This run uses the IHP SG13G2 PDK with a modified .lib file. The gates' delay, capacitance and power values were changed, so the results differ from those of the original IHP SG13G2. The other PDK files (.lef, .gds, wire RC) are unchanged.

==> src/rtl/alu_exec_unit.sv <==
// RV32I execute-stage ALU decoder and 32-bit integer ALU.
// Define ALU_OUT_REG_EN to register Out on Clock (async active-low Reset_n clears it).
module alu_exec_unit (
  input  logic        Clock,
  input  logic        Reset_n,
  input  logic [6:0]  opcode,
  input  logic [2:0]  funct,
  input  logic        add_rshift_type,
  input  logic [31:0] A,
  input  logic [31:0] B,
  output logic [3:0]  ALUop,
  output logic [31:0] Out
);

  typedef enum logic [3:0] {
    OP_ADD    = 4'd0,
    OP_SUB    = 4'd1,
    OP_AND    = 4'd2,
    OP_OR     = 4'd3,
    OP_XOR    = 4'd4,
    OP_SLL    = 4'd5,
    OP_SRL    = 4'd6,
    OP_SRA    = 4'd7,
    OP_SLT    = 4'd8,
    OP_SLTU   = 4'd9,
    OP_COPY_B = 4'd10,
    OP_XXX    = 4'd15
  } alu_op_e;

  localparam logic [6:0] OPC_OP     = 7'b0110011;
  localparam logic [6:0] OPC_OP_IMM = 7'b0010011;
  localparam logic [6:0] OPC_LUI    = 7'b0110111;
  localparam logic [6:0] OPC_AUIPC  = 7'b0010111;
  localparam logic [6:0] OPC_JAL    = 7'b1101111;
  localparam logic [6:0] OPC_JALR   = 7'b1100111;
  localparam logic [6:0] OPC_LOAD   = 7'b0000011;
  localparam logic [6:0] OPC_STORE  = 7'b0100011;
  localparam logic [6:0] OPC_BRANCH = 7'b1100011;

  alu_op_e     alu_op;
  logic [31:0] result;
  logic [4:0]  shamt;

  always_comb begin
    alu_op = OP_XXX;
    case (opcode)
      OPC_OP, OPC_OP_IMM: begin
        case (funct)
          3'b000: begin
            // ADDI has no SUB form; bit 30 belongs to the immediate there
            if (opcode == OPC_OP && add_rshift_type) alu_op = OP_SUB;
            else                                      alu_op = OP_ADD;
          end
          3'b001: alu_op = OP_SLL;
          3'b010: alu_op = OP_SLT;
          3'b011: alu_op = OP_SLTU;
          3'b100: alu_op = OP_XOR;
          3'b101: alu_op = add_rshift_type ? OP_SRA : OP_SRL;
          3'b110: alu_op = OP_OR;
          3'b111: alu_op = OP_AND;
          default: alu_op = OP_XXX;
        endcase
      end
      OPC_LUI: alu_op = OP_COPY_B;
      OPC_AUIPC, OPC_JAL, OPC_JALR, OPC_LOAD, OPC_STORE, OPC_BRANCH:
        alu_op = OP_ADD;
      default: alu_op = OP_XXX;
    endcase
  end

  assign ALUop = alu_op;
  assign shamt = B[4:0];

  always_comb begin
    result = '0;
    case (alu_op)
      OP_ADD:    result = A + B;
      OP_SUB:    result = A - B;
      OP_AND:    result = A & B;
      OP_OR:     result = A | B;
      OP_XOR:    result = A ^ B;
      OP_SLL:    result = A << shamt;
      OP_SRL:    result = A >> shamt;
      OP_SRA:    result = $unsigned($signed(A) >>> shamt);
      OP_SLT:    result = {31'd0, ($signed(A) < $signed(B))};
      OP_SLTU:   result = {31'd0, (A < B)};
      OP_COPY_B: result = B;
      default:   result = '0;
    endcase
  end

`ifdef ALU_OUT_REG_EN
  logic [31:0] out_d;
  logic [31:0] out_q;

  always_comb begin
    out_d = result;
  end

  always_ff @(posedge Clock or negedge Reset_n) begin
    if (!Reset_n) out_q <= '0;
    else          out_q <= out_d;
  end

  assign Out = out_q;
`else
  // Clock and Reset_n are kept as ports for a uniform footprint across builds
  logic unused_clk_rst;
  assign unused_clk_rst = Clock ^ Reset_n;

  assign Out = result;
`endif

endmodule

==> config.mk <==
export PLATFORM = ihp-sg13g2
export DESIGN_NAME = alu_exec_unit
export DESIGN_NICKNAME = d
export VERILOG_FILES = /design/src/rtl/alu_exec_unit.sv
export SDC_FILE = /design/constraint.sdc
export NUM_CORES = 1
export LEC_CHECK = 0
export BUFFER_PORTS_ARGS = -buffer_cell sg13g2_buf_2
export CAP_MARGIN = 20
export CORE_MARGIN = 30
export CORE_UTILIZATION = 35
export DETAILED_ROUTE_END_ITERATION = 10
export LIB_FILES = /design/modified/sg13g2_stdcell_typ_1p20V_25C.lib
export PLACE_DENSITY = 0.56
export SLEW_MARGIN = 0
export SYNTH_ARGS = -nofsm -noshare
export SYNTH_HDL_FRONTEND = slang
export SYNTH_SLANG_ARGS = --single-unit
export TNS_END_PERCENT = 100
==> constraint.sdc <==
create_clock -name vclk -period 1.8
set_input_delay 0.27 -clock vclk [all_inputs]
set_output_delay 0.27 -clock vclk [all_outputs]
set_load 0.005 [all_outputs]
==> ihp-sg13g2_excerpts/config.mk <==
# From ihp-sg13g2/config.mk (excerpt)
# The design's config.mk overrides what is set with ?=.
export DONT_USE_CELLS += \
sg13g2_lgcp_1 \
sg13g2_sighold \
sg13g2_slgcp_1 \
sg13g2_dfrbp_2
export CORE_MARGIN ?= 17.5
export PLACE_DENSITY ?= 0.65
export MIN_ROUTING_LAYER    ?= Metal2
export MAX_ROUTING_LAYER    ?= Metal5
==> ihp-sg13g2_excerpts/tech.lef <==
# From ihp-sg13g2/lef/sg13g2_tech.lef (excerpt)
LAYER Metal2
  TYPE ROUTING ;
  DIRECTION VERTICAL ;
  PITCH 0.48 ;
  WIDTH 0.20 ;
END Metal2
LAYER Metal3
  TYPE ROUTING ;
  DIRECTION HORIZONTAL ;
  PITCH 0.42 ;
  WIDTH 0.20 ;
END Metal3
LAYER Metal4
  TYPE ROUTING ;
  DIRECTION VERTICAL ;
  PITCH 0.48 ;
  WIDTH 0.20 ;
END Metal4
LAYER Metal5
  TYPE ROUTING ;
  DIRECTION HORIZONTAL ;
  PITCH 0.42 ;
  WIDTH 0.20 ;
END Metal5
# From ihp-sg13g2/lef/sg13g2_stdcell.lef (excerpt)
SITE CoreSite
  CLASS CORE ;
  SIZE 0.48 BY 3.78 ;
END CoreSite
==> ihp-sg13g2_excerpts/setRC.tcl <==
# From ihp-sg13g2/setRC.tcl (excerpt)
# kohm/um and pF/um, for estimates until the routed wires are extracted.
set_layer_rc -layer Metal2 -resistance 2.53519E-03 -capacitance 1.69121E-04
set_layer_rc -layer Metal3 -resistance 1.54329E-03 -capacitance 1.82832E-04
set_layer_rc -layer Metal4 -resistance 6.31424E-04 -capacitance 1.66454E-04
set_layer_rc -layer Metal5 -resistance 6.84051E-04 -capacitance 8.57431E-05
set_wire_rc -signal -resistance 2.07259E-03 -capacitance 1.73072E-04
set_wire_rc -clock -resistance 2.48603E-03 -capacitance 1.44812E-04
==> ihp-sg13g2_excerpts/modified/cells.lib <==
/* modified .lib (not the original values) */
/* An excerpt, not the whole library; the values are the modified ones that the flow read. Cells:
   for some kinds of gate, the type with the most instances after synthesis of run 1. Some cells of
   the worst setup path after synthesis of run 1 are included. Some of that path's arcs have their
   delay table, with only the index points near the path's slews and loads. Of an arc's conditions,
   only those that set its delay on the path are kept. The other tables are samples, cut to their
   first index points. Everything else is left out. */
/* /design/modified/sg13g2_stdcell_typ_1p20V_25C.lib (modified) */
library (sg13g2_stdcell_typ_1p20V_25C) {
  delay_model : table_lookup;
  capacitive_load_unit (1,pf);
  leakage_power_unit : "1pW";
  time_unit : "1ns";
  voltage_unit : "1V";
  nom_voltage : 1.2;
  power_lut_template (POWER_7x7ds1) {
    variable_1 : input_transition_time;
    variable_2 : total_output_net_capacitance;
  }
  lu_table_template (TIMING_DELAY_7x7ds1) {
    variable_1 : input_net_transition;
    variable_2 : total_output_net_capacitance;
  }
  cell (sg13g2_a21o_1) {
    area : 12.7008;
    pin (X) {
      direction : "output";
      function : "((A1*A2)+B1)";
      timing () {
        related_pin : "A2";
        timing_sense : positive_unate;
        timing_type : combinational;
        when : "!B1";
        cell_rise (TIMING_DELAY_7x7ds1) {
          index_1 ("0.0186, 0.0966");
          index_2 ("0.001, 0.0234");
          values ( \
            "0.0533553, 0.0978251", \
            "0.0742839, 0.119021" \
          );
        }
      }
    }
    pin (A1) {
      direction : "input";
      capacitance : 0.00296216;
    }
    pin (A2) {
      direction : "input";
      capacitance : 0.00306;
    }
    pin (B1) {
      direction : "input";
      capacitance : 0.00286848;
    }
  }
  cell (sg13g2_a21oi_1) {
    area : 9.072;
    cell_leakage_power : 85.8578;
    pin (Y) {
      direction : "output";
      function : "!((A1*A2)+B1)";
      internal_power () {
        related_pin : "B1";
        rise_power (POWER_7x7ds1) {
          index_1 ("0.0186, 0.0966, 0.174");
          index_2 ("0.001, 0.0234");
          values ( \
            "0.00196225, 0.00235377", \
            "0.00191024, 0.00213601", \
            "0.00204499, 0.00206903" \
          );
        }
      }
    }
    pin (A1) {
      direction : "input";
      capacitance : 0.00328517;
    }
    pin (A2) {
      direction : "input";
      capacitance : 0.00332394;
    }
    pin (B1) {
      direction : "input";
      capacitance : 0.00313734;
    }
  }
  cell (sg13g2_and2_1) {
    area : 9.072;
    cell_leakage_power : 61.9245;
    pin (X) {
      direction : "output";
      function : "(A*B)";
    }
    pin (A) {
      direction : "input";
      capacitance : 0.00310192;
    }
    pin (B) {
      direction : "input";
      capacitance : 0.00309407;
    }
  }
  cell (sg13g2_and4_1) {
    area : 14.5152;
    pin (X) {
      direction : "output";
      function : "(A*B*C*D)";
      timing () {
        related_pin : "D";
        timing_sense : positive_unate;
        timing_type : combinational;
        cell_rise (TIMING_DELAY_7x7ds1) {
          index_1 ("0.0966, 0.174, 0.3294");
          index_2 ("0.001, 0.0234, 0.039");
          values ( \
            "0.142476, 0.213221, 0.251811", \
            "0.159925, 0.231559, 0.270139", \
            "0.186751, 0.260689, 0.299947" \
          );
        }
      }
    }
    pin (A) {
      direction : "input";
      capacitance : 0.00289112;
    }
    pin (B) {
      direction : "input";
      capacitance : 0.00304486;
    }
    pin (C) {
      direction : "input";
      capacitance : 0.00303925;
    }
    pin (D) {
      direction : "input";
      capacitance : 0.00304896;
    }
  }
  cell (sg13g2_buf_1) {
    area : 7.2576;
    cell_leakage_power : 94.8726;
    pin (X) {
      direction : "output";
      function : "A";
    }
    pin (A) {
      direction : "input";
      capacitance : 0.00319138;
    }
  }
  cell (sg13g2_buf_4) {
    area : 14.5152;
    pin (X) {
      direction : "output";
      function : "A";
      timing () {
        related_pin : "A";
        timing_sense : positive_unate;
        timing_type : combinational;
        cell_rise (TIMING_DELAY_7x7ds1) {
          index_1 ("0.0186, 0.0966");
          index_2 ("0.001, 0.0936");
          values ( \
            "0.0510211, 0.10546", \
            "0.0810446, 0.136335" \
          );
        }
      }
    }
    pin (A) {
      direction : "input";
      capacitance : 0.00522003;
    }
  }
  cell (sg13g2_inv_1) {
    area : 5.4432;
    cell_leakage_power : 35.2818;
    pin (Y) {
      direction : "output";
      function : "!(A)";
      timing () {
        related_pin : "A";
        timing_sense : negative_unate;
        timing_type : combinational;
        cell_rise (TIMING_DELAY_7x7ds1) {
          index_1 ("0.0186, 0.0966");
          index_2 ("0.001, 0.0234");
          values ( \
            "0.0180969, 0.0747093", \
            "0.0350534, 0.112094" \
          );
        }
      }
    }
    pin (A) {
      direction : "input";
      capacitance : 0.00401443;
    }
  }
  cell (sg13g2_mux2_1) {
    area : 18.144;
    cell_leakage_power : 174.901;
    pin (X) {
      direction : "output";
      function : "(!S*A0)+(S*A1)";
      timing () {
        related_pin : "S";
        timing_sense : negative_unate;
        timing_type : combinational;
        when : "(A0 * !A1)";
        cell_fall (TIMING_DELAY_7x7ds1) {
          index_1 ("0.0186, 0.0966, 0.174");
          index_2 ("0.001, 0.0234");
          values ( \
            "0.124746, 0.184216", \
            "0.154793, 0.214197", \
            "0.173939, 0.233238" \
          );
        }
      }
      internal_power () {
        related_pin : "S";
        rise_power (POWER_7x7ds1) {
          index_1 ("0.0186, 0.0966");
          index_2 ("0.001, 0.0234");
          values ( \
            "0.00825986, 0.00860621", \
            "0.00817674, 0.00850552" \
          );
        }
      }
    }
    pin (A0) {
      direction : "input";
      capacitance : 0.00364252;
    }
    pin (A1) {
      direction : "input";
      capacitance : 0.00377884;
    }
    pin (S) {
      direction : "input";
      capacitance : 0.00661591;
    }
  }
  cell (sg13g2_nand2_1) {
    area : 7.2576;
    cell_leakage_power : 73.121;
    pin (Y) {
      direction : "output";
      function : "!(A*B)";
    }
    pin (A) {
      direction : "input";
      capacitance : 0.00386715;
    }
    pin (B) {
      direction : "input";
      capacitance : 0.00399068;
    }
  }
  cell (sg13g2_nand4_1) {
    area : 10.8864;
    pin (Y) {
      direction : "output";
      function : "!(A*B*C*D)";
      timing () {
        related_pin : "B";
        timing_sense : negative_unate;
        timing_type : combinational;
        cell_rise (TIMING_DELAY_7x7ds1) {
          index_1 ("0.0186, 0.0966, 0.174");
          index_2 ("0.001, 0.0234");
          values ( \
            "0.0218704, 0.0662597", \
            "0.0419209, 0.0967204", \
            "0.0530762, 0.121433" \
          );
        }
      }
    }
    pin (A) {
      direction : "input";
      capacitance : 0.00384718;
    }
    pin (B) {
      direction : "input";
      capacitance : 0.00403386;
    }
    pin (C) {
      direction : "input";
      capacitance : 0.00405895;
    }
    pin (D) {
      direction : "input";
      capacitance : 0.00401912;
    }
  }
  cell (sg13g2_nor2_1) {
    area : 7.2576;
    cell_leakage_power : 52.2418;
    pin (Y) {
      direction : "output";
      function : "!(A+B)";
    }
    pin (A) {
      direction : "input";
      capacitance : 0.00297987;
    }
    pin (B) {
      direction : "input";
      capacitance : 0.00286068;
    }
  }
  cell (sg13g2_nor4_2) {
    area : 21.7728;
    pin (Y) {
      direction : "output";
      function : "!(A+B+C+D)";
      timing () {
        related_pin : "D";
        timing_sense : negative_unate;
        timing_type : combinational;
        cell_fall (TIMING_DELAY_7x7ds1) {
          index_1 ("0.0186, 0.0966");
          index_2 ("0.001, 0.0468");
          values ( \
            "0.014856, 0.0479703", \
            "0.029787, 0.0774579" \
          );
        }
      }
    }
    pin (A) {
      direction : "input";
      capacitance : 0.0056437;
    }
    pin (B) {
      direction : "input";
      capacitance : 0.00560282;
    }
    pin (C) {
      direction : "input";
      capacitance : 0.00555862;
    }
    pin (D) {
      direction : "input";
      capacitance : 0.00542329;
    }
  }
  cell (sg13g2_o21ai_1) {
    area : 9.072;
    cell_leakage_power : 100.046;
    pin (Y) {
      direction : "output";
      function : "!((A1+A2)*B1)";
      timing () {
        related_pin : "B1";
        timing_sense : negative_unate;
        timing_type : combinational;
        when : "(!A1 * A2)";
        cell_fall (TIMING_DELAY_7x7ds1) {
          index_1 ("0.0186, 0.0966");
          index_2 ("0.001, 0.0234");
          values ( \
            "0.02351, 0.0965742", \
            "0.0395154, 0.126977" \
          );
        }
      }
      internal_power () {
        related_pin : "B1";
        rise_power (POWER_7x7ds1) {
          index_1 ("0.0186, 0.0966, 0.174");
          index_2 ("0.001, 0.0234");
          values ( \
            "0.00126008, 0.0016422", \
            "0.00114597, 0.00146658", \
            "0.00125629, 0.00135895" \
          );
        }
      }
    }
    pin (A1) {
      direction : "input";
      capacitance : 0.00387728;
    }
    pin (A2) {
      direction : "input";
      capacitance : 0.00384169;
    }
    pin (B1) {
      direction : "input";
      capacitance : 0.00369107;
    }
  }
  cell (sg13g2_or2_1) {
    area : 9.072;
    cell_leakage_power : 86.1713;
    pin (X) {
      direction : "output";
      function : "(A+B)";
      timing () {
        related_pin : "A";
        timing_sense : positive_unate;
        timing_type : combinational;
        cell_rise (TIMING_DELAY_7x7ds1) {
          index_1 ("0.0186, 0.0966");
          index_2 ("0.001, 0.0234");
          values ( \
            "0.030438, 0.0660641", \
            "0.0505064, 0.0864151" \
          );
        }
      }
    }
    pin (A) {
      direction : "input";
      capacitance : 0.00281437;
    }
    pin (B) {
      direction : "input";
      capacitance : 0.00261872;
    }
  }
  cell (sg13g2_xnor2_1) {
    area : 14.5152;
    cell_leakage_power : 93.4882;
    pin (Y) {
      direction : "output";
      function : "!(A^B)";
    }
    pin (A) {
      direction : "input";
      capacitance : 0.00590288;
    }
    pin (B) {
      direction : "input";
      capacitance : 0.00534273;
    }
  }
  cell (sg13g2_xor2_1) {
    area : 14.5152;
    pin (X) {
      direction : "output";
      function : "(A^B)";
      timing () {
        related_pin : "B";
        timing_sense : positive_unate;
        timing_type : combinational;
        when : "!A";
        cell_rise (TIMING_DELAY_7x7ds1) {
          index_1 ("0.0186, 0.0966");
          index_2 ("0.001, 0.0234");
          values ( \
            "0.038178, 0.103707", \
            "0.0541498, 0.120786" \
          );
        }
      }
    }
    pin (A) {
      direction : "input";
      capacitance : 0.00603253;
    }
    pin (B) {
      direction : "input";
      capacitance : 0.00539239;
    }
  }
}
(results with the modified .lib)
Cells and area after synthesis of run 1, for the excerpt's cell types
{"lib_cell": "o21ai_1", "count": 216, "total_area_um2": 1959.6}
{"lib_cell": "nor2_1", "count": 154, "total_area_um2": 1117.7}
{"lib_cell": "a21oi_1", "count": 152, "total_area_um2": 1378.9}
{"lib_cell": "nand2_1", "count": 152, "total_area_um2": 1103.2}
{"lib_cell": "mux2_1", "count": 106, "total_area_um2": 1923.3}
{"lib_cell": "buf_1", "count": 92, "total_area_um2": 667.7}
{"lib_cell": "inv_1", "count": 54, "total_area_um2": 293.9}
{"lib_cell": "and2_1", "count": 41, "total_area_um2": 372.0}
{"lib_cell": "xnor2_1", "count": 38, "total_area_um2": 551.6}
{"lib_cell": "a21o_1", "count": 30, "total_area_um2": 381.0}
{"lib_cell": "buf_4", "count": 29, "total_area_um2": 420.9}
{"lib_cell": "nand4_1", "count": 24, "total_area_um2": 261.3}
{"lib_cell": "xor2_1", "count": 22, "total_area_um2": 319.3}
{"lib_cell": "or2_1", "count": 18, "total_area_um2": 163.3}
{"lib_cell": "and4_1", "count": 4, "total_area_um2": 58.1}
{"lib_cell": "nor4_2", "count": 1, "total_area_um2": 21.8}
{"lib_cell": "types not in the excerpt (23)", "count": 453, "total_area_um2": 5757.3}
{"lib_cell": "all cells", "count": 1586, "total_area_um2": 16750.7}

Cell delays on the worst setup path before layout of run 1
OpenSTA, ideal clock, no wires.
{"block": "synth_path_start", "path_kind": "in2out", "port_arrival_ns": 0.2700}
{"lib_cell": "buf_2", "pins": "A -> X", "edges": "rise -> rise", "input_transition_ns": 0.0000, "fanout": 3, "load_pF": 0.0173, "arc_delay_ns": 0.0519}
{"lib_cell": "xor2_1", "pins": "B -> X", "edges": "rise -> rise", "input_transition_ns": 0.0332, "fanout": 1, "load_pF": 0.0038, "arc_delay_ns": 0.0492}
{"lib_cell": "buf_2", "pins": "A -> X", "edges": "rise -> rise", "input_transition_ns": 0.0302, "fanout": 7, "load_pF": 0.0275, "arc_delay_ns": 0.0737}
{"lib_cell": "nor4_2", "pins": "D -> Y", "edges": "rise -> fall", "input_transition_ns": 0.0481, "fanout": 2, "load_pF": 0.0069, "arc_delay_ns": 0.0255}
{"lib_cell": "and2_1", "pins": "B -> X", "edges": "fall -> fall", "input_transition_ns": 0.0294, "fanout": 1, "load_pF": 0.0033, "arc_delay_ns": 0.0613}
{"lib_cell": "a221oi_1", "pins": "A1 -> Y", "edges": "fall -> rise", "input_transition_ns": 0.0189, "fanout": 3, "load_pF": 0.0104, "arc_delay_ns": 0.1205}
{"lib_cell": "and4_1", "pins": "D -> X", "edges": "rise -> rise", "input_transition_ns": 0.1246, "fanout": 1, "load_pF": 0.0031, "arc_delay_ns": 0.1555}
{"lib_cell": "a21o_1", "pins": "A2 -> X", "edges": "rise -> rise", "input_transition_ns": 0.0338, "fanout": 1, "load_pF": 0.0038, "arc_delay_ns": 0.0629}
{"lib_cell": "buf_2", "pins": "A -> X", "edges": "rise -> rise", "input_transition_ns": 0.0208, "fanout": 5, "load_pF": 0.0197, "arc_delay_ns": 0.0618}
{"lib_cell": "nand4_1", "pins": "B -> Y", "edges": "rise -> fall", "input_transition_ns": 0.0370, "fanout": 1, "load_pF": 0.0039, "arc_delay_ns": 0.0704}
{"lib_cell": "nand4_1", "pins": "B -> Y", "edges": "fall -> rise", "input_transition_ns": 0.0627, "fanout": 1, "load_pF": 0.0054, "arc_delay_ns": 0.0432}
{"lib_cell": "buf_4", "pins": "A -> X", "edges": "rise -> rise", "input_transition_ns": 0.0361, "fanout": 6, "load_pF": 0.0271, "arc_delay_ns": 0.0732}
{"lib_cell": "mux2_1", "pins": "S -> X", "edges": "rise -> fall", "input_transition_ns": 0.0320, "fanout": 1, "load_pF": 0.0030, "arc_delay_ns": 0.1351}
{"lib_cell": "nor4_1", "pins": "A -> Y", "edges": "fall -> rise", "input_transition_ns": 0.0317, "fanout": 1, "load_pF": 0.0038, "arc_delay_ns": 0.0966}
{"lib_cell": "o21ai_1", "pins": "B1 -> Y", "edges": "rise -> fall", "input_transition_ns": 0.0805, "fanout": 1, "load_pF": 0.0050, "arc_delay_ns": 0.0513}
{"block": "synth_capture", "arrival_ns": 1.4020, "t_required_ns": 1.5300, "path_slack_ns": 0.1280}

(results with the modified .lib)
==> results.md, run 1 <==
| Group | Item | This run |
| --- | --- | --- |
| timing | Relative max-transition margin | 87.9% |
| power | PwrDens | 94.9 nW/µm² |
| flow run | Max capacitance violation total | 0 |
| floorplanning | Number of top-level design ports | 113 |
| detailed routing | Residual DRC count | 0 |
| timing | RSZ-0062 raised after global routing | yes |
| yosys | Average instance area after synthesis | 10.6 µm² |
| yosys | Synthesis Warnings | 0 |
| timing | Max Clk Rate | 0.543 GHz |
| placed design | Cell Count Post-Placement | 1997 |
| power | Seq group | 0 µW |
| power | Combinational share of power | 100.0% |
| cells and area | Filler instances | 3145 |
| power | Sw power | 1230 µW |
| cells and area | Number of clock buffer instances in the layout | 0 |
| cells and area | Antenna diode count | 0 |
| power | Share of power burned in registers | 0% |
| worst setup path | Critical path fanouts, max | 4 |
| power | Power dissipated in combinational cells | 2000 µW |
| timing | Final Setup Violations | 7 |
| timing | Number of hold violations in the final report | 0 |
| cells and area | Share of final-layout standard cells stronger than drive strength 1 | 16.6% |
| cells and area | Most common cell after layout, fill and taps aside | sg13g2_buf_1 |
| cells and area | Most frequent cells in the layout | sg13g2_buf_1, sg13g2_o21ai_1, sg13g2_buf_2 |
| worst setup path | Buffering stage count on the worst path with inverters included | 4 |
| floorplanning | Number of placement rows | 57 |
| worst setup path | Kind of critical path | in -> out |
| cells and area | Final Cell Area | 21100 µm² |
| yosys | Cell Area, Synth | 16800 µm² |
| power | Maximum ir drop on the vdd rail | 2720 µV |
| detailed routing | Final wirelength | 59.8 mm |
| worst setup path | Cell-by-cell listing of the critical path | buf_16, and3_1, a221oi_1, o21ai_1, buf_2, a21oi_2, a21o_2, a221oi_1, buf_2, a221oi_1, nor3_2, mux2_1, a221oi_1, or4_1, buf_2 |
| worst setup path | Setup crit end kind | primary output |
| yosys | Sequential area share after synthesis | 0% |
| detailed routing | TritonRoute pass-1 iters | 7 |
| timing | Slew at the pin with the worst max-slew slack | 0.303 ns |
| power | Net switching fraction of the power | 61.3% |
| detailed routing | Number of vias after detailed routing | 13420 |
| placed design | Total half-perimeter wirelength after legalization and detailed placement | 50.9 mm |
| outcome | Failing checks | setup timing |
| worst hold path | Type of the worst min-delay path | in -> out |
| yosys | Synthesized instance count | 1586 |
| placed design | Final weighted congestion in routability-driven placement | 0.547 |
| detailed routing | First DRT Iteration DRCs | 966 |
| global routing | GRT overflow | 0 |
| placed design | Count of port buffers added during placement | 111 |
| cells and area | Storage element area | 0 µm² |
| floorplanning | Die Wd | 279 µm |
| floorplanning | Num tapcells | 0 |
| detailed routing | ANT nets after route | 0 |
| detailed routing | Via count normalized by instance count | 6.53 |
| global routing | Global-route wire length before repair | 88.0 mm |
| timing | Final period util | 102% |
| worst setup path | Largest stage delay on the critical path | 0.16 ns |
| power | Largest Pwr Group | combinational cells |
| timing | Period minus WS final | 1.84 ns |
| worst setup path | Cell type with the highest occurrence count on the critical path | sg13g2_a221oi_1 |
| cells and area | Total number of sequential cells | 0 |
| global routing | Overall fraction of global-route tracks in use | 9.57% |
| cells and area | Final std cells w/o fill | 2054 |
| detailed routing | WL per Instance | 29.1 µm |
| placed design | Setup slack at placement | -0.139 ns |
| timing | Post-layout worst setup margin | -0.0413 ns |
| floorplanning | Die height | 279 µm |
| worst setup path | Required @ worst endpoint | 1.53 ns |
| power | Leak | 1.18 µW |
| timing | Slew Viols, Final | 0 |
| worst setup path | Critical Path Slowest Stage Cell | sg13g2_mux2_1 |
| cells and area | Area growth from synthesis to layout | 26.1% |
| worst setup path | Cell class contributing the biggest share of worst-path delay | compound AO/OA/AOI/OAI gates |
| worst setup path | Category of the worst setup path launch point | primary input |
| outcome | Status | finished with violations |
| floorplanning | Effective utilization at floorplan | 35.6% |
| placed design | Total cell area at the placement stage | 19600 µm² |
| floorplanning | DIE AREA | 77700 µm² |
| global routing | Maximum number of pins on one net before global-route repair | 9 |
| power | Internal Dissipation | 775 µW |
| timing | Number of max-fanout violations in the final report | 0 |
| yosys | Post-Syn Nets | 1663 |
| cells and area | Count of nets after finishing | 2133 |
| global routing | Vias in the first global route | 12785 |
| timing | Worst hold margin | 0.786 ns |
| yosys | Count of distinct cell types in the synthesized netlist | 39 |
| worst setup path | Data arrival time of the critical path | 1.57 ns |
| floorplanning | Total core area | 47100 µm² |
| global routing | Number of antenna violations at the first check in global routing | 0 |
[timing repair]
item | in CTS | in global routing
resized for setup | 49 | 116
pin swaps | 45 | 93
setup endpoints to repair | 24 | 32
hold buffers | 0 | 0
setup buffers | 32 | 33
[cells by family (layout without fill, tap and decap cells)]
kind of cell	after synthesis	in the layout	share of synthesized area, %
buf+inv	264	732	14.9
simple gates	622	622	31.8
xor+xnor	60	60	5.20
compound gates	509	509	30.9
mux	131	131	17.2
[cell type report]
type	instances	area, µm²	area share [%]
Timing Repair Buffer	669	6150	29.1
Multi-Input combinational cell	1322	14600	69.0
Inverter	63	397	1.88
[worst paths after layout]
check,start,to,cells past startpoint
max,A[1],Out[30],15
min,B[31],Out[31],5
[through the flow]
stage | util, % | TNS, ns | power (µW)
floorplan | - | 0 | 1280
global placement | 41.7 | -0.912 | 1790
detailed placement | 41.7 | -1.31 | 1830
CTS | 42.8 | -0.386 | 1870
global route | 44.9 | -1.68 | 2170
finish | 44.9 | -0.146 | 2000
[routing by layer]
metal	routed length [µm]	global-route usage (%)	share of wire, %	vias up
Metal1	-	-	-	6549
Metal2	27500	22.0	46	6150
Metal3	27900	16.4	47	703
Metal4	4310	0.493	7.2	18
Metal5	120	0	0.20	-
[synthesized netlist by cell type, types with 43 or more instances]
master | count | area share [%]
sg13g2_nand3_1 | 52 | 2.8
sg13g2_nor2_1 | 154 | 6.7
sg13g2_nand2_1 | 152 | 6.6
sg13g2_a21oi_1 | 152 | 8.2
sg13g2_inv_1 | 54 | 1.8
sg13g2_o21ai_1 | 216 | 12
sg13g2_a221oi_1 | 62 | 5.4
sg13g2_mux2_1 | 106 | 11
sg13g2_buf_1 | 92 | 4.0
sg13g2_nand2b_1 | 55 | 3.0
sg13g2_buf_2 | 60 | 3.2
sg13g2_a22oi_1 | 43 | 2.8
[power by group through the flow]
stage                     registers, µW  logic [µW]  clock network, µW
after global routing                  0        2170                  0
after global placement                0        1790                  0
after floorplan                       0        1280                  0
after detailed placement              0        1830                  0
after CTS                             0        1870                  0
No activity file was read; power rests on OpenSTA's default activity.
==> run 2, diff against run 1 <==
Settings changed: BUFFER_PORTS_ARGS -buffer_cell sg13g2_buf_2 to not set, DONT_BUFFER_PORTS set to 1, PLACE_DENSITY 0.56 to 0.53.
(results with the modified .lib)
==> results.md, run 2 (synthesis gave the netlist of run 1 again) <==
| Group | Item | This run | Delta |
| --- | --- | --- | --- |
| outcome | Status | finished with violations |  |
| outcome | Failing checks | setup timing |  |
| worst hold path | Type of the worst min-delay path | in -> out |  |
| timing | Period minus WS final | 1.80 ns | -0.0395 ns |
| timing | Worst hold margin | 0.627 ns | -0.159 ns |
| power | Power dissipated in combinational cells | 1420 µW | -29% |
| global routing | Overall fraction of global-route tracks in use | 8.95% | -0.62 points |
| detailed routing | Number of vias after detailed routing | 11814 | -12% |
| cells and area | Antenna diode count | 0 | unchanged |
| placed design | Final weighted congestion in routability-driven placement | 0.528 | -3.5% |
| power | Sw power | 836 µW | -32% |
| worst setup path | Critical path fanouts, max | 87 | +83 |
| timing | Setup_tns | -0.00180 ns | +0.145 ns |
| power | Internal Dissipation | 585 µW | -24% |
| detailed routing | Final wirelength | 55.9 mm | -6.5% |
| timing | Relative max-transition margin | 89.1% | +1.2 points |
| cells and area | Utilization after layout | 35.2% | -9.6 points |
| power | Seq group | 0 µW |  |
| timing | Max Clk Rate | 0.555 GHz | +2.2% |
| global routing | Vias in the first global route | 10892 | -15% |
| global routing | Maximum number of pins on one net before global-route repair | 91 | +82 |
| timing | Number of max-fanout violations in the final report | 0 | unchanged |
| global routing | Global-route wire length before repair | 81.1 mm | -7.9% |
| worst setup path | Cell-by-cell listing of the critical path | and3_1, a221oi_1, o21ai_1, buf_2, a21oi_2, a21o_2, a221oi_1, buf_2, a221oi_1, nor3_2, mux2_1, a221oi_1, or4_1 |  |
| flow run | Max capacitance violation total | 0 | unchanged |
| worst setup path | Required @ worst endpoint | 1.53 ns | about the same |
| worst setup path | Buffering stage count on the worst path with inverters included | 2 | -2 |
| power | Share of power burned in registers | 0% | unchanged |
| placed design | Cell Count Post-Placement | 1585 | -21% |
| clock network | CTS Hold Bufs | 0 | unchanged |
| power | Maximum ir drop on the vdd rail | 1510 µV | -44% |
| detailed routing | ANT nets after route | 0 | unchanged |
| worst setup path | Largest stage delay on the critical path | 0.17 ns | about the same |
| power | Net switching fraction of the power | 58.8% | -2.5 points |
| worst setup path | Cell class contributing the biggest share of worst-path delay | compound AO/OA/AOI/OAI gates |  |
| timing | Slew Viols, Final | 0 | unchanged |
| detailed routing | Via count normalized by instance count | 7.37 | +13% |
| power | PwrDens | 85.8 nW/µm² | -9.6% |
| detailed routing | First DRT Iteration DRCs | 893 | -7.6% |
| cells and area | Share of final-layout standard cells stronger than drive strength 1 | 6.87% | -9.7 points |
| floorplanning | Num tapcells | 0 | unchanged |
| cells and area | Number of clock buffer instances in the layout | 0 | unchanged |
| worst setup path | Setup crit end kind | primary output |  |
| worst setup path | Data arrival time of the critical path | 1.53 ns | -0.04 ns |
| floorplanning | Number of top-level design ports | 113 | unchanged |
| cells and area | Most frequent cells in the layout | sg13g2_o21ai_1, sg13g2_nor2_1, sg13g2_nand2_1 |  |
| detailed routing | TritonRoute pass-1 iters | 5 | -2 |
| detailed routing | Metal4 wire length | 3.46 mm | -20% |
| cells and area | Storage element area | 0 µm² | unchanged |
| cells and area | Total number of sequential cells | 0 | unchanged |
| placed design | Total half-perimeter wirelength after legalization and detailed placement | 45.7 mm | -10% |
| detailed routing | Wire length on Metal2 | 25.6 mm | -6.9% |
| power | Combinational share of power | 99.9% | about the same |
| timing | Final Setup Violations | 1 | -6 |
| floorplanning | Total core area | 47100 µm² | unchanged |
| power | Power consumption | 1420 µW | -29% |
| floorplanning | Effective utilization at floorplan | 35.6% | unchanged |
| detailed routing | WL per Instance | 34.9 µm | +20% |
| global routing | Number of antenna violations at the first check in global routing | 0 | unchanged |
| cells and area | Area growth from synthesis to layout | -0.986% |  |
| floorplanning | DIE AREA | 77700 µm² | unchanged |
| detailed routing | Residual DRC count | 0 | unchanged |
| floorplanning | Die Wd | 279 µm | unchanged |
| placed design | Count of port buffers added during placement | 0 | -100% |
| timing | RSZ-0062 raised after global routing | yes |  |
| power | Leak | 1.32 µW | +12% |
| floorplanning | Number of placement rows | 57 | unchanged |
| worst setup path | Kind of critical path | in -> out |  |
| global routing | GRT overflow | 0 | unchanged |
| cells and area | Most common cell after layout, fill and taps aside | sg13g2_o21ai_1 |  |
| worst setup path | Cell type with the highest occurrence count on the critical path | sg13g2_a221oi_1 |  |
| worst setup path | Critical Path Slowest Stage Cell | sg13g2_mux2_1 |  |
| cells and area | Count of nets after finishing | 1681 | -21% |
| detailed routing | Metal3 routed wirelength | 26.8 mm | -4.0% |
| timing | Final period util | 100% | -2.2 points |
| floorplanning | Die height | 279 µm | unchanged |
| worst setup path | Category of the worst setup path launch point | primary input |  |
| timing | Slew at the pin with the worst max-slew slack | 0.274 ns | -0.0295 ns |
| cells and area | Final std cells w/o fill | 1602 | -22% |
| power | Largest Pwr Group | combinational cells |  |
| timing | Post-layout worst setup margin | -0.00180 ns | +0.0395 ns |
| timing | Number of hold violations in the final report | 0 | unchanged |
[run 2: cell type report]
type	count	area [µm²]
inverters	63	370
fillers	3285	30500
multi-input cells	1322	14300
repair buffers	217	1880
[run 2: path summary, 6_finish.rpt]
kind / cells after the start / slack (ns) / from / endpoint
worst max-delay path: 13 / -0.002 / B[0] / Out[30]
worst min-delay path: 2 / 0.63 / B[7] / Out[7]
[run 2: power by group through the flow]
stage / Combinational, µW / Clock, µW / Sequential (µW)
2_1_floorplan: 1280 / 0 / 0
3_3_place_gp: 1350 / 0 / 0
3_5_place_dp: 1360 / 0 / 0
4_1_cts: 1370 / 0 / 0
5_1_grt: 1540 / 0 / 0
[run 2: what timing repair did]
item | 4_1_cts | 5_1_grt
resized for setup | 0 | 28
pin swaps | 18 | 33
setup buffers | 5 | 19
setup endpoints to repair | 6 | 29
[run 2: metal layers]
layer	vias to the layer above	part of all wire (%)	track usage, %
Metal3	559	48	15.3
Metal5	-	0.13	0
Metal2	5591	46	20.9
Metal1	5647	-	-
Metal4	17	6.2	0.105
[run 2: stage by stage]
step | instance area (µm²) | worst slack [ns]
CTS | 16400 | -0.0826
floorplan | 16800 | 0.128
global route | 16600 | -0.172
global placement | 16300 | -0.0832
detailed placement | 16300 | -0.0951
finish | 16600 | -0.00180
==> run 3, diff against run 2 <==
Settings changed: CORE_MARGIN 30 to 20, REMOVE_ABC_BUFFERS set to 1.
(results with the modified .lib)
==> results.md, run 3 (synthesis gave the netlist of run 1 again) <==
| Group | Item | This run | Delta |
| --- | --- | --- | --- |
| floorplanning | Number of placement rows | 57 | unchanged |
| detailed routing | First DRT Iteration DRCs | 771 | -14% |
| timing | Slew at the pin with the worst max-slew slack | 0.385 ns | +0.111 ns |
| worst setup path | Data arrival time of the critical path | 1.53 ns | about the same |
| floorplanning | Number of top-level design ports | 113 | unchanged |
| timing | Final period util | 100% | about the same |
| cells and area | Total number of sequential cells | 0 | unchanged |
| global routing | Vias in the first global route | 11012 | +1.1% |
| cells and area | Most common cell after layout, fill and taps aside | sg13g2_o21ai_1 |  |
| detailed routing | Via count normalized by instance count | 7.39 | +0.20% |
| placed design | Count of port buffers added during placement | 0 | unchanged |
| floorplanning | Die height | 259 µm | -7.2% |
| power | Combinational share of power | 99.9% | about the same |
| floorplanning | Effective utilization at floorplan | 35.6% | unchanged |
| detailed routing | Number of vias after detailed routing | 11668 | -1.2% |
| power | PwrDens | 86.3 nW/µm² | +0.64% |
| timing | Max Clk Rate | 0.555 GHz | about the same |
| worst setup path | Critical path fanouts, max | 4 | -95% |
| detailed routing | Residual DRC count | 0 | unchanged |
| timing | Number of hold violations in the final report | 0 | unchanged |
| power | Sw power | 831 µW | -0.60% |
| cells and area | Antenna diode count | 0 | unchanged |
| global routing | Global-route wire length before repair | 80.0 mm | -1.4% |
| outcome | Failing checks | setup timing |  |
| placed design | Final weighted congestion in routability-driven placement | 0.553 | +4.8% |
| floorplanning | DIE AREA | 67000 µm² | -14% |
| placed design | Total half-perimeter wirelength after legalization and detailed placement | 44.2 mm | -3.3% |
| power | Leak | 1.33 µW | +0.53% |
| cells and area | Count of nets after finishing | 1658 | -1.4% |
| power | Maximum ir drop on the vdd rail | 1610 µV | +6.6% |
| detailed routing | TritonRoute pass-1 iters | 5 | unchanged |
| timing | Setup_tns | -0.00158 ns | +0.000219 ns |
| cells and area | Number of clock buffer instances in the layout | 0 | unchanged |
| power | Net switching fraction of the power | 58.6% | -0.16 points |
| timing | Slew Viols, Final | 0 | unchanged |
| floorplanning | Num tapcells | 0 | unchanged |
| detailed routing | WL per Instance | 34.6 µm | -0.78% |
| flow run | Max capacitance violation total | 0 | unchanged |
| timing | Relative max-transition margin | 84.7% | -4.4 points |
| floorplanning | Die Wd | 259 µm | -7.2% |
| global routing | Number of antenna violations at the first check in global routing | 0 | unchanged |
| worst setup path | Category of the worst setup path launch point | primary input |  |
| global routing | GRT overflow | 0 | unchanged |
| power | Share of power burned in registers | 0% | unchanged |
| detailed routing | ANT nets after route | 0 | unchanged |
| timing | Final Setup Violations | 1 | unchanged |
| detailed routing | Final wirelength | 54.7 mm | -2.2% |
| timing | Post-layout worst setup margin | -0.00158 ns | +0.000219 ns |
| power | Power dissipated in combinational cells | 1420 µW | about the same |
| cells and area | Area growth from synthesis to layout | -1.94% |  |
| timing | RSZ-0062 raised after global routing | yes |  |
| placed design | Setup slack at placement | -0.150 ns | -0.0553 ns |
| power | Seq group | 0 µW |  |
| floorplanning | Total core area | 47100 µm² | unchanged |
| worst hold path | Type of the worst min-delay path | in -> out |  |
| timing | Period minus WS final | 1.80 ns | -0.000219 ns |
| cells and area | Share of final-layout standard cells stronger than drive strength 1 | 6.46% | -0.41 points |
| timing | Number of max-fanout violations in the final report | 0 | unchanged |
| power | Largest Pwr Group | combinational cells |  |
| worst setup path | Kind of critical path | in -> out |  |
| worst setup path | Setup crit end kind | primary output |  |
| cells and area | Storage element area | 0 µm² | unchanged |
| global routing | Overall fraction of global-route tracks in use | 10.3% | +1.4 points |
| cells and area | Most frequent cells in the layout | sg13g2_o21ai_1, sg13g2_nor2_1, sg13g2_nand2_1 |  |
| worst setup path | Required @ worst endpoint | 1.53 ns | about the same |
| power | Internal Dissipation | 586 µW | about the same |
| global routing | Maximum number of pins on one net before global-route repair | 91 | unchanged |
| outcome | Status | finished with violations |  |
[run 3: changes by cell type in the layout (fill, tap and decap cells not counted), moves of 2 or more]
cell	change
sg13g2_and2_1	+2
sg13g2_and2_2	-2
sg13g2_buf_1	-17
sg13g2_buf_2	-3
sg13g2_buf_4	-8
sg13g2_buf_8	+5
sg13g2_nand2_1	-2
sg13g2_nand2_2	+2
[run 3: repair_timing]
item / CTS / global route
endpoints found under the setup margin: 12 / 24
endpoints found under the hold margin: 0 / 0
pin swaps: 28 / 31
hold buffers: 0 / 0
setup buffers: 13 / 11
gates resized for setup: 8 / 17
[run 3: cell type report]
class | instances | area [µm²]
fill | 3281 | 30600
multi-input combinational | 1322 | 14300
timing repair buffer | 194 | 1730
inverter | 63 | 370
[run 3: final timing paths]
check | startpoint | depth (start not counted) | slack [ns] | to
worst max-delay path | opcode[6] | 12 | -0.002 | Out[29]
worst min-delay path | B[5] | 2 | 0.62 | Out[5]
[run 3: routing by layer]
metal	vias to the layer above	wire, µm	GRT usage [%]	share of wire, %
Metal5	-	73	0	0.13
Metal2	5593	24800	23.7	45
Metal4	10	3350	0.405	6.1
Metal3	475	26500	17.8	48
Metal1	5590	-	-	-
[run 3: worst max-delay path, stage by stage]
cell and delay [ns]:
sg13g2_nand2b_1 0.08, sg13g2_nor2_1 0.05, sg13g2_o21ai_1 0.07, sg13g2_a21oi_1 0.14, sg13g2_nor2_2 0.06, sg13g2_buf_1 0.08
sg13g2_o21ai_1 0.25, sg13g2_buf_1 0.15, sg13g2_nor3_2 0.06, sg13g2_nor4_1 0.17, sg13g2_nand3_1 0.09, sg13g2_buf_4 0.06
[run 3: power by group through the flow]
stage	clock network [µW]	logic, µW	registers, µW
floorplan	0	1010	0
global placement	0	1330	0
detailed placement	0	1350	0
CTS	0	1370	0
global route	0	1540	0
[run 3: metrics by stage]
step,instances,area [µm²],util [%],total power [µW],hold WS [ns]
4_1_cts,1569,16300,34.6,1370,0.628
3_5_place_dp,1557,16100,34.3,1350,0.628
6_report,1579,16400,34.9,1420,0.619
3_3_place_gp,1557,16100,34.3,1330,0.628
5_1_grt,1579,16400,34.9,1540,0.642
2_1_floorplan,1385,14600,-,1010,0.597
